$ cat src/rtl/hs32_reg_arb.sv
// Arbiter sharing a single-write / dual-read register file between requester A
// (execute pipeline) and requester B (debug / context-save engine).
module hs32_reg_arb #(
  parameter int unsigned AW       = 4,
  parameter int unsigned DW       = 32,
  parameter bit          PRIO_A   = 1'b0,
  parameter int unsigned MAX_WAIT = 8,
  parameter int unsigned MAX_LOCK = 16
) (
  input  logic          clk_i,
  input  logic          rst_ni,
  input  logic          a_req_i,
  input  logic          a_we_i,
  input  logic [AW-1:0] a_wadr_i,
  input  logic [DW-1:0] a_din_i,
  input  logic [AW-1:0] a_radr1_i,
  input  logic [AW-1:0] a_radr2_i,
  output logic          a_gnt_o,
  output logic          a_rvalid_o,
  output logic [DW-1:0] a_rdata1_o,
  output logic [DW-1:0] a_rdata2_o,
  input  logic          b_req_i,
  input  logic          b_we_i,
  input  logic [AW-1:0] b_wadr_i,
  input  logic [DW-1:0] b_din_i,
  input  logic [AW-1:0] b_radr1_i,
  input  logic [AW-1:0] b_radr2_i,
  output logic          b_gnt_o,
  output logic          b_rvalid_o,
  output logic [DW-1:0] b_rdata1_o,
  output logic [DW-1:0] b_rdata2_o,
  input  logic          b_lock_i,
  output logic          rf_we_o,
  output logic [AW-1:0] rf_wadr_o,
  output logic [DW-1:0] rf_din_o,
  output logic [AW-1:0] rf_radr1_o,
  output logic [AW-1:0] rf_radr2_o,
  input  logic [DW-1:0] rf_dout1_i,
  input  logic [DW-1:0] rf_dout2_i
);

  localparam int unsigned WW = $clog2(MAX_WAIT + 1);
  localparam int unsigned LW = $clog2(MAX_LOCK + 1);
  localparam logic [WW-1:0] WAIT_MAX  = WW'(MAX_WAIT);
  localparam logic [LW-1:0] LOCK_LAST = LW'(MAX_LOCK - 1);

  typedef enum logic {ST_ARB, ST_LOCK} state_e;
  typedef enum logic {REQ_A, REQ_B} req_e;

  state_e        state_q, state_d;
  req_e          rr_last_q, rr_last_d;
  logic [WW-1:0] a_wait_q, a_wait_d, b_wait_q, b_wait_d;
  logic [LW-1:0] lock_cnt_q, lock_cnt_d;
  logic          a_gnt, b_gnt;

  logic [AW-1:0] rf_wadr_q, rf_radr1_q, rf_radr2_q;
  logic [DW-1:0] rf_din_q;

  logic          a_pend_q, b_pend_q;
  logic [DW-1:0] a_rdata1_q, a_rdata2_q, b_rdata1_q, b_rdata2_q;

  // NOTE: every variable written here gets a default first so no path leaves it unassigned (no latches).
  always_comb begin
    state_d    = state_q;
    rr_last_d  = rr_last_q;
    lock_cnt_d = lock_cnt_q;
    a_gnt      = 1'b0;
    b_gnt      = 1'b0;
    case (state_q)
      ST_ARB: begin
        if (a_req_i && b_req_i) begin
          if (a_wait_q == WAIT_MAX)                      a_gnt = 1'b1;
          else if (b_wait_q == WAIT_MAX)                 b_gnt = 1'b1;
          else if (PRIO_A || rr_last_q == REQ_B)         a_gnt = 1'b1;
          else                                           b_gnt = 1'b1;
        end else begin
          a_gnt = a_req_i;
          b_gnt = b_req_i;
        end
        // The entering grant is the first of the locked run.
        if (b_gnt && b_lock_i && MAX_LOCK > 1) begin
          state_d    = ST_LOCK;
          lock_cnt_d = LW'(1);
        end
      end
      ST_LOCK: begin
        b_gnt = b_req_i;
        if (!b_req_i || !b_lock_i || lock_cnt_q == LOCK_LAST) begin
          state_d    = ST_ARB;
          lock_cnt_d = '0;
        end else begin
          lock_cnt_d = lock_cnt_q + 1'b1;
        end
      end
      default: state_d = ST_ARB;
    endcase
    if (!rst_ni) begin
      a_gnt = 1'b0;
      b_gnt = 1'b0;
    end
    if (a_gnt)      rr_last_d = REQ_A;
    else if (b_gnt) rr_last_d = REQ_B;
  end

  always_comb begin
    a_wait_d = a_wait_q;
    if (!a_req_i || a_gnt)                             a_wait_d = '0;
    else if (state_q == ST_ARB && a_wait_q != WAIT_MAX) a_wait_d = a_wait_q + 1'b1;
    b_wait_d = b_wait_q;
    if (!b_req_i || b_gnt)          b_wait_d = '0;
    else if (b_wait_q != WAIT_MAX)  b_wait_d = b_wait_q + 1'b1;
  end

  always_comb begin
    rf_we_o    = 1'b0;
    rf_wadr_o  = rf_wadr_q;
    rf_din_o   = rf_din_q;
    rf_radr1_o = rf_radr1_q;
    rf_radr2_o = rf_radr2_q;
    if (a_gnt) begin
      rf_we_o    = a_we_i;
      rf_wadr_o  = a_wadr_i;
      rf_din_o   = a_din_i;
      rf_radr1_o = a_radr1_i;
      rf_radr2_o = a_radr2_i;
    end else if (b_gnt) begin
      rf_we_o    = b_we_i;
      rf_wadr_o  = b_wadr_i;
      rf_din_o   = b_din_i;
      rf_radr1_o = b_radr1_i;
      rf_radr2_o = b_radr2_i;
    end
  end

  // NOTE: all state uses non-blocking assignments so every register samples pre-edge values.
  always_ff @(posedge clk_i or negedge rst_ni) begin
    if (!rst_ni) begin
      state_q    <= ST_ARB;
      rr_last_q  <= REQ_B;
      a_wait_q   <= '0;
      b_wait_q   <= '0;
      lock_cnt_q <= '0;
      rf_wadr_q  <= '0;
      rf_din_q   <= '0;
      rf_radr1_q <= '0;
      rf_radr2_q <= '0;
    end else begin
      state_q    <= state_d;
      rr_last_q  <= rr_last_d;
      a_wait_q   <= a_wait_d;
      b_wait_q   <= b_wait_d;
      lock_cnt_q <= lock_cnt_d;
      rf_wadr_q  <= rf_wadr_o;
      rf_din_q   <= rf_din_o;
      rf_radr1_q <= rf_radr1_o;
      rf_radr2_q <= rf_radr2_o;
    end
  end

  // NOTE: data holding registers are reset too, since read data must read 0 out of reset.
  always_ff @(posedge clk_i or negedge rst_ni) begin
    if (!rst_ni) begin
      a_pend_q   <= 1'b0;
      b_pend_q   <= 1'b0;
      a_rdata1_q <= '0;
      a_rdata2_q <= '0;
      b_rdata1_q <= '0;
      b_rdata2_q <= '0;
    end else begin
      a_pend_q <= a_gnt && !a_we_i;
      b_pend_q <= b_gnt && !b_we_i;
      if (a_pend_q) begin
        a_rdata1_q <= rf_dout1_i;
        a_rdata2_q <= rf_dout2_i;
      end
      if (b_pend_q) begin
        b_rdata1_q <= rf_dout1_i;
        b_rdata2_q <= rf_dout2_i;
      end
    end
  end

  // The RF registers its read data, so the response is passed through in the cycle after issue.
  assign a_gnt_o    = a_gnt;
  assign b_gnt_o    = b_gnt;
  assign a_rvalid_o = a_pend_q;
  assign b_rvalid_o = b_pend_q;
  assign a_rdata1_o = a_pend_q ? rf_dout1_i : a_rdata1_q;
  assign a_rdata2_o = a_pend_q ? rf_dout2_i : a_rdata2_q;
  assign b_rdata1_o = b_pend_q ? rf_dout1_i : b_rdata1_q;
  assign b_rdata2_o = b_pend_q ? rf_dout2_i : b_rdata2_q;

endmodule

$ cat config.mk
export PLATFORM = ihp-sg13g2
export DESIGN_NAME = hs32_reg_arb
export DESIGN_NICKNAME = d
export VERILOG_FILES = /design/src/rtl/hs32_reg_arb.sv
export SDC_FILE = /design/constraint.sdc
export NUM_CORES = 1
export LEC_CHECK = 0
export BUFFER_PORTS_ARGS = -buffer_cell sg13g2_buf_4
export CAP_MARGIN = 20
export CORE_MARGIN = 20
export CORE_UTILIZATION = 26
export CTS_CLUSTER_SIZE = 5
export DETAILED_ROUTE_END_ITERATION = 6
export PLACE_DENSITY = 0.53
export SETUP_SLACK_MARGIN = 0.5
export SLEW_MARGIN = 5
export SYNTH_ARGS = -nofsm -noshare
export SYNTH_HDL_FRONTEND = slang
export SYNTH_SLANG_ARGS = --single-unit
$ cat constraint.sdc
create_clock -name clk_i -period 1.7 [get_ports clk_i]
set_input_delay 0.085 -clock clk_i [delete_from_list [all_inputs] [get_ports clk_i]]
set_output_delay 0.085 -clock clk_i [all_outputs]
set_load 0.1 [all_outputs]
==> results of run 1 <==
[cell families (layout without fill, tap and decap cells)]
kind of cell / after synthesis / in the layout / share of synthesized area
flops: 189 / 189 / 0.633
mux: 128 / 128 / 0.159
compound gates: 105 / 105 / 0.0835
simple gates: 94 / 94 / 0.0585
buf+inv: 89 / 885 / 0.0603
xor+xnor: 6 / 6 / 0.00595
[state kept, by name, summed over array words and instances (netlist names), 4 cells and up]
| name | cells |
|---|---|
| b_wait_q | 4 |
| rf_din_q | 32 |
| lock_cnt_q | 5 |
| a_rdata1_q | 32 |
| b_rdata2_q | 32 |
| rf_wadr_q | 4 |
| a_wait_q | 4 |
| rf_radr2_q | 4 |
| a_rdata2_q | 32 |
| b_rdata1_q | 32 |
| rf_radr1_q | 4 |
[per-layer routing]
layer   up-vias  GRT usage  routed length [µm]
Metal5        -          0                   0
Metal2     3719      0.181               27000
Metal4        0    0.00274                1220
Metal3      158      0.129               23100
Metal1     3851          -                   -
[worst max-delay path: cells and delay by family (launching register included)]
kind	cells	cell delay, ns
buf+inv	12	0.94
simple gates	2	0.14
compound gates	3	0.42
flops	1	0.19
[cell usage in the layout, fill, tap and decap left out, types with 9 or more instances in the layout]
master,instances
inv_1,54
buf_1,185
buf_16,178
dfrbpq_1,180
buf_4,165
nand2_1,10
nand2b_1,48
buf_8,116
mux2_2,120
a22oi_1,46
a21oi_2,46
buf_2,51
dfrbpq_2,9
dlygate4sd3_1,135
[power breakdown]
part / switching [mW] / total [mW] / internal, mW
registers: 0.206 / 7.54 / 7.34
clock network: 1.48 / 4.29 / 2.81
logic: 5.47 / 10.3 / 4.78
[worst paths after layout]
check	start	to	depth (start not counted)
hold reg to reg	lock_cnt_q[4]	lock_cnt_q[4]	2
hold / removal	b_req_i	lock_cnt_q[4]	4
setup / recovery	b_wait_q[1]	rf_din_q[27]	17
max in group asynchronous	rst_ni	rf_radr1_q[1]	5
setup reg to reg	b_wait_q[1]	rf_din_q[27]	17
min in group asynchronous	rst_ni	rf_din_q[6]	2
[stage by stage]
stage          TNS, ns  instance area (µm²)  instances   util
4_1_cts        -0.0185                28600       1321  0.515
6_report         -3.68                31600       1407  0.570
5_1_grt         -12.53                31600       1407  0.570
3_5_place_dp         0                19900       1002  0.358
2_1_floorplan    -5.57                14900        611      -
3_3_place_gp         0                19900       1002  0.358
[cell type report]
| cell class | count | area share |
|---|---|---|
| Timing Repair Buffer | 780 | 0.497 |
| Multi-Input combinational cell | 333 | 0.152 |
| Clock inverter | 3 | 0.000517 |
| Sequential cell | 189 | 0.294 |
| Clock buffer | 50 | 0.0478 |
| Inverter | 52 | 0.00902 |
[repair_timing]
action,CTS,global route
hold endpoints to repair,161,6
pin swaps,46,61
hold buffers,127,8
setup buffers,139,78
endpoints found under the setup margin,225,226
resized for setup,368,179
==> reports/results.tsv, run 1 <==
metric	value	unit
leakage power	2010	nW
routed wire length	51300	µm
IO Port Bufs	335	
initial antenna violation count	0	
die height	277	µm
Worst EP required	1.96	ns
vias in the first global route	8086	
Tot Pwr	22.1	mW
worst-margin pin slew	0.309	ns
global-route wire length before repair	66400	µm
largest vdd supply drop	10.1	mV
hold slack	0.0621	ns
TritonCTS Sinks	189	
clk root buf	buf_8	
diode count	0	
Area Overhead vs Synth	116	%
slowest stage delay, CP	0.19	ns
DR pass1 iterations	4	
post-synthesis sequential area ratio	0.633	
Final nets	1564	
Reg area	9280	µm²
# Taps	0	
die width	277	µm
remaining antenna violation count	0	
R2R Setup Slk	-0.14	ns
starting density of the core	0.264	
slowest stage cell, crit path	dfrbpq_2	
Final WS setup	-0.135	ns
gr usage total	0.0770	
row cnt	62	
vias per cell	5.49	
maximum clock rate	0.545	GHz
critical path fanouts, max	8	
CTS tree	built	
CTS buffer count	49	
Synth Warn #	1	
failing checks	fanout limit, setup timing	
post-DR wirelength/cell	36.5	µm
final worst-path cycle share	1.08	
syn_nets	770	
status	finished with violations	
Syn Inst Count	611	
drc violations	0	
grt ovf	0	
critical path's most frequent cell	buf_1	
DIE AREA	76800	µm²
Avg Cell Area, Syn	23.9	µm²
Fin. Hold Viols	0	
crit path DAT	2.10	ns
# setup viols final	51	
critical path class	reg -> reg	
# IOs	336	
DP Worst Slack	0.203	ns
unrepaired setup endpoints after global routing	yes	
core footprint	55500	µm²
max-cap viol count	0	
Clock transition at path regs	0.03	ns
skew final	0.0209	ns
top post-synthesis cells by area	dfrbpq_1 63%, mux2_1 16%, a22oi_1 3.4%, a21oi_2 3.1%, nand2b_1 3.0%	
Multi-input gate area	4800	µm²
Layout fillers	2483	
CP Launch Type	register	
Final min period	1.84	ns
pin count of the biggest net entering global routing	17	
Yosys reg bits	189	
top cell type by total area after synthesis	dfrbpq_1	
First DRT Iteration DRCs	430	
Max Slew Vio Count	0	
CTS Buffer Depth	3	
latest clock arrival within the worst-skew pair	0.38	ns
most frequent cells after synthesis	189 x dfrbpq_1, 128 x mux2_1, 52 x inv_1	
CP endpoint kind	register	
count leader, synth	dfrbpq_1	
routed vias	7728	
share of layout cells above drive strength 1	0.498	
Post-DP HPWL	31200	µm
PwrDens	699	nW/µm²
max-fanout violation count	1	
H-tree depth	5	
Synth cell types	29	
Rel. slew slack	0.877	
RePlAce Congestion	0.599	
min-delay worst type	in -> reg	
worst path cell trace	nor2_2, nand2_2, buf_1, a221oi_1, buf_8, buf_16, buf_16, a21oi_2, a22oi_1, buf_1, buf_1, buf_1, buf_1, buf_1, buf_1, buf_1, buf_1	
top cell type's share of synthesized area	0.633	
post-synthesis cell area	14600	µm²
Synth Flop Type	dfrbpq_1	
Power figures use the tool's default switching activity.
==> run 2: changes to the inputs <==
Settings changed: ABC_AREA set to 0, CORE_MARGIN 20 to 24.
==> run 2 against run 1 <==
Against the previous run:
- global-route usage down 0.30 points
- critical endpoint is now rf_din_q[8]
- critical path depth is the same
- non-clock buffer count down 66
- wire length about the same
- the flow still finishes with violations (fanout limit, setup timing)
- combinational power about the same
- first-iteration DRC count down 27%
- power shrank 0.70%
- die area grew 5.9%
- cell count fell by 4.6%
- register-to-register slack improved by 0.03 ns
- clock skew down 0.0042 ns
- setup slack better by 0.030 ns
==> reports/results.tsv, run 2 (same netlist as run 1, synthesis figures left out) <==
metric	value	unit	change
gr usage total	0.0740		-0.00300
die height	285	µm	+2.9%
gr busiest metal	Metal2		
crit path DAT	2.06	ns	-0.04 ns
Hold Startpoint	a_din_i[0]		
Area Overhead vs Synth	110	%	
drc violations	0		unchanged
Final WS setup	-0.105	ns	+0.0298 ns
routed vias	7396		-4.3%
remaining antenna violation count	0		unchanged
Layout fillers	2555		+2.9%
slowest stage cell, crit path	dfrbpq_2		
row cnt	62		unchanged
DR pass1 iterations	4		unchanged
starting density of the core	0.263		-0.000534
CTS Buffer Depth	3		unchanged
share of layout cells above drive strength 1	0.496		-0.00198
CTS buffer count	49		unchanged
TritonCTS Sinks	189		unchanged
max-cap viol count	0		unchanged
CP endpoint kind	register		
post-DR wirelength/cell	38.2	µm	+4.8%
slowest stage delay, CP	0.19	ns	about the same
skew final	0.0167	ns	-0.00420 ns
final worst-path cycle share	1.06		-0.0175
min-delay worst type	in -> reg		
unrepaired setup endpoints after global routing	yes		
IO Port Bufs	335		unchanged
DIE AREA	81300	µm²	+5.9%
vias per cell	5.51		+0.34%
commonest non-fill, non-tap cells in the layout	179 x dfrbpq_1, 165 x buf_4, 164 x buf_16		
Metal4 GRT Util	0.00100		-0.00174
Final nets	1498		-4.2%
# IOs	336		unchanged
critical path class	reg -> reg		
latest clock arrival within the worst-skew pair	0.38	ns	about the same
Final min period	1.81	ns	-0.0298 ns
max-fanout violation count	1		unchanged
critical path fanouts, max	6		-2
Cell Int Power	14.8	mW	-0.94%
FF-to-FF End	rf_din_q[8]		
First DRT Iteration DRCs	313		-27%
routed wire length	51300	µm	about the same
Worst EP required	1.96	ns	about the same
# setup viols final	34		-33%
initial antenna violation count	0		unchanged
Hold Path Sink	rf_din_q[0]		
leakage power	2050	nW	+2.1%
Max Slew Vio Count	0		unchanged
setup TNS	-1.09	ns	+2.59 ns
logic gate share of total power	0.460		-0.004
pin count of the biggest net entering global routing	17		unchanged
hold slack	0.0285	ns	-0.0336 ns
worst-margin pin slew	0.268	ns	-0.0403 ns
hold path depth	4		unchanged
GR Util Metal3	0.143		+0.0138
worst path cell trace	nor2b_2, nor2b_2, a221oi_1, buf_2, buf_8, buf_16, buf_16, nand2b_1, a22oi_1, buf_1, buf_1, buf_1, buf_1, buf_1, buf_1, buf_1, buf_1		
most common cell after layout, fill and taps aside	dfrbpq_1		
Fin. Hold Viols	0		unchanged
R2R Setup Slk	-0.11	ns	+0.03 ns
# Taps	0		unchanged
vias in the first global route	8138		+0.64%
CP Launch Type	register		
H-tree depth	5		unchanged
grt Metal2 use	0.152		-0.0295
critical path's most frequent cell	buf_1		
global-route wire length before repair	66500	µm	+0.14%
power share of the clock group	0.197		+0.003
Clock transition at path regs	0.03	ns	about the same
Tot Pwr	21.9	mW	-0.70%
CTS tree	built		
maximum clock rate	0.554	GHz	+1.7%
clk root buf	buf_8		
Post-DP HPWL	33400	µm	+7.1%
R2R Path Start	state_q		
largest vdd supply drop	9.45	mV	-6.1%
Sw Share	0.326		+0.00168
grt ovf	0		unchanged
diode count	0		unchanged
failing checks	fanout limit, setup timing		
Rel. slew slack	0.893		+0.0161
DP Worst Slack	0.119	ns	-0.0841 ns
status	finished with violations		
PwrDens	715	nW/µm²	+2.3%
core footprint	55600	µm²	+0.20%
sequential share of power	0.344		+0.002
RePlAce Congestion	0.639		+6.7%
Net Switching	7.14	mW	-0.18%
FF-to-FF path depth	17		unchanged
die width	285	µm	+2.9%
-- run 2: timing repair --
item	in CTS	in global routing
endpoints found under the setup margin	223	222
setup buffers	91	62
hold buffers	139	0
gates resized for setup	265	235
hold endpoints to repair	169	0
pin swaps	28	40
-- run 2: worst max-delay path, delay by kind of cell (launching register included) --
family	cells	cell delay, ns
compound gates	2	0.27
simple gates	3	0.31
flops	1	0.19
buf+inv	12	0.95
-- run 2: area by class of cell --
| type | count | area, µm² | area share |
|---|---|---|---|
| Inverter | 52 | 285 | 0.00928 |
| Clock buffer | 51 | 1520 | 0.0495 |
| Sequential cell | 189 | 9280 | 0.302 |
| Clock inverter | 3 | 16.3 | 0.000532 |
| Multi-Input combinational cell | 333 | 4770 | 0.156 |
| Timing Repair Buffer | 714 | 14800 | 0.483 |
-- run 2: stage by stage --
| stage | util | cell area [µm²] | std cells |
|---|---|---|---|
| after floorplan | - | 14900 | 611 |
| after global placement | 0.357 | 19800 | 996 |
| after detailed placement | 0.357 | 19800 | 996 |
| after CTS | 0.480 | 26700 | 1280 |
| after global routing | 0.552 | 30700 | 1342 |
| final | 0.552 | 30700 | 1342 |
-- run 2: per-layer routing --
metal | part of all wire | wire length, µm
Metal2 | 0.48 | 24400
Metal3 | 0.51 | 26100
Metal4 | 0.015 | 753
Metal5 | 0.00029 | 15
-- run 2: how the worst max path moves through the flow --
stage | from | end | slack, ns | cells past startpoint
2_1_floorplan | state_q | rf_din_q[25] | -0.15 | 9
3_3_place_gp | state_q | rf_din_o[28] | 0.15 | 8
3_5_place_dp | state_q | rf_din_o[28] | 0.12 | 8
4_1_cts | b_wait_q[3] | rf_din_o[15] | 0.007 | 10
5_1_grt | a_wait_q[3] | rf_radr2_q[1] | -0.21 | 17
6_report | state_q | rf_din_q[8] | -0.11 | 17
-- run 2: power by group through the flow --
stage / clock (mW) / sequential [mW] / combinational, mW
4_1_cts: 4.35 / 7.51 / 8.07
3_5_place_dp: 0 / 7.57 / 6.65
2_1_floorplan: 0 / 7.53 / 4.73
3_3_place_gp: 0 / 7.55 / 6.66
6_report: 4.31 / 7.54 / 10.1
5_1_grt: 4.58 / 7.59 / 10.3
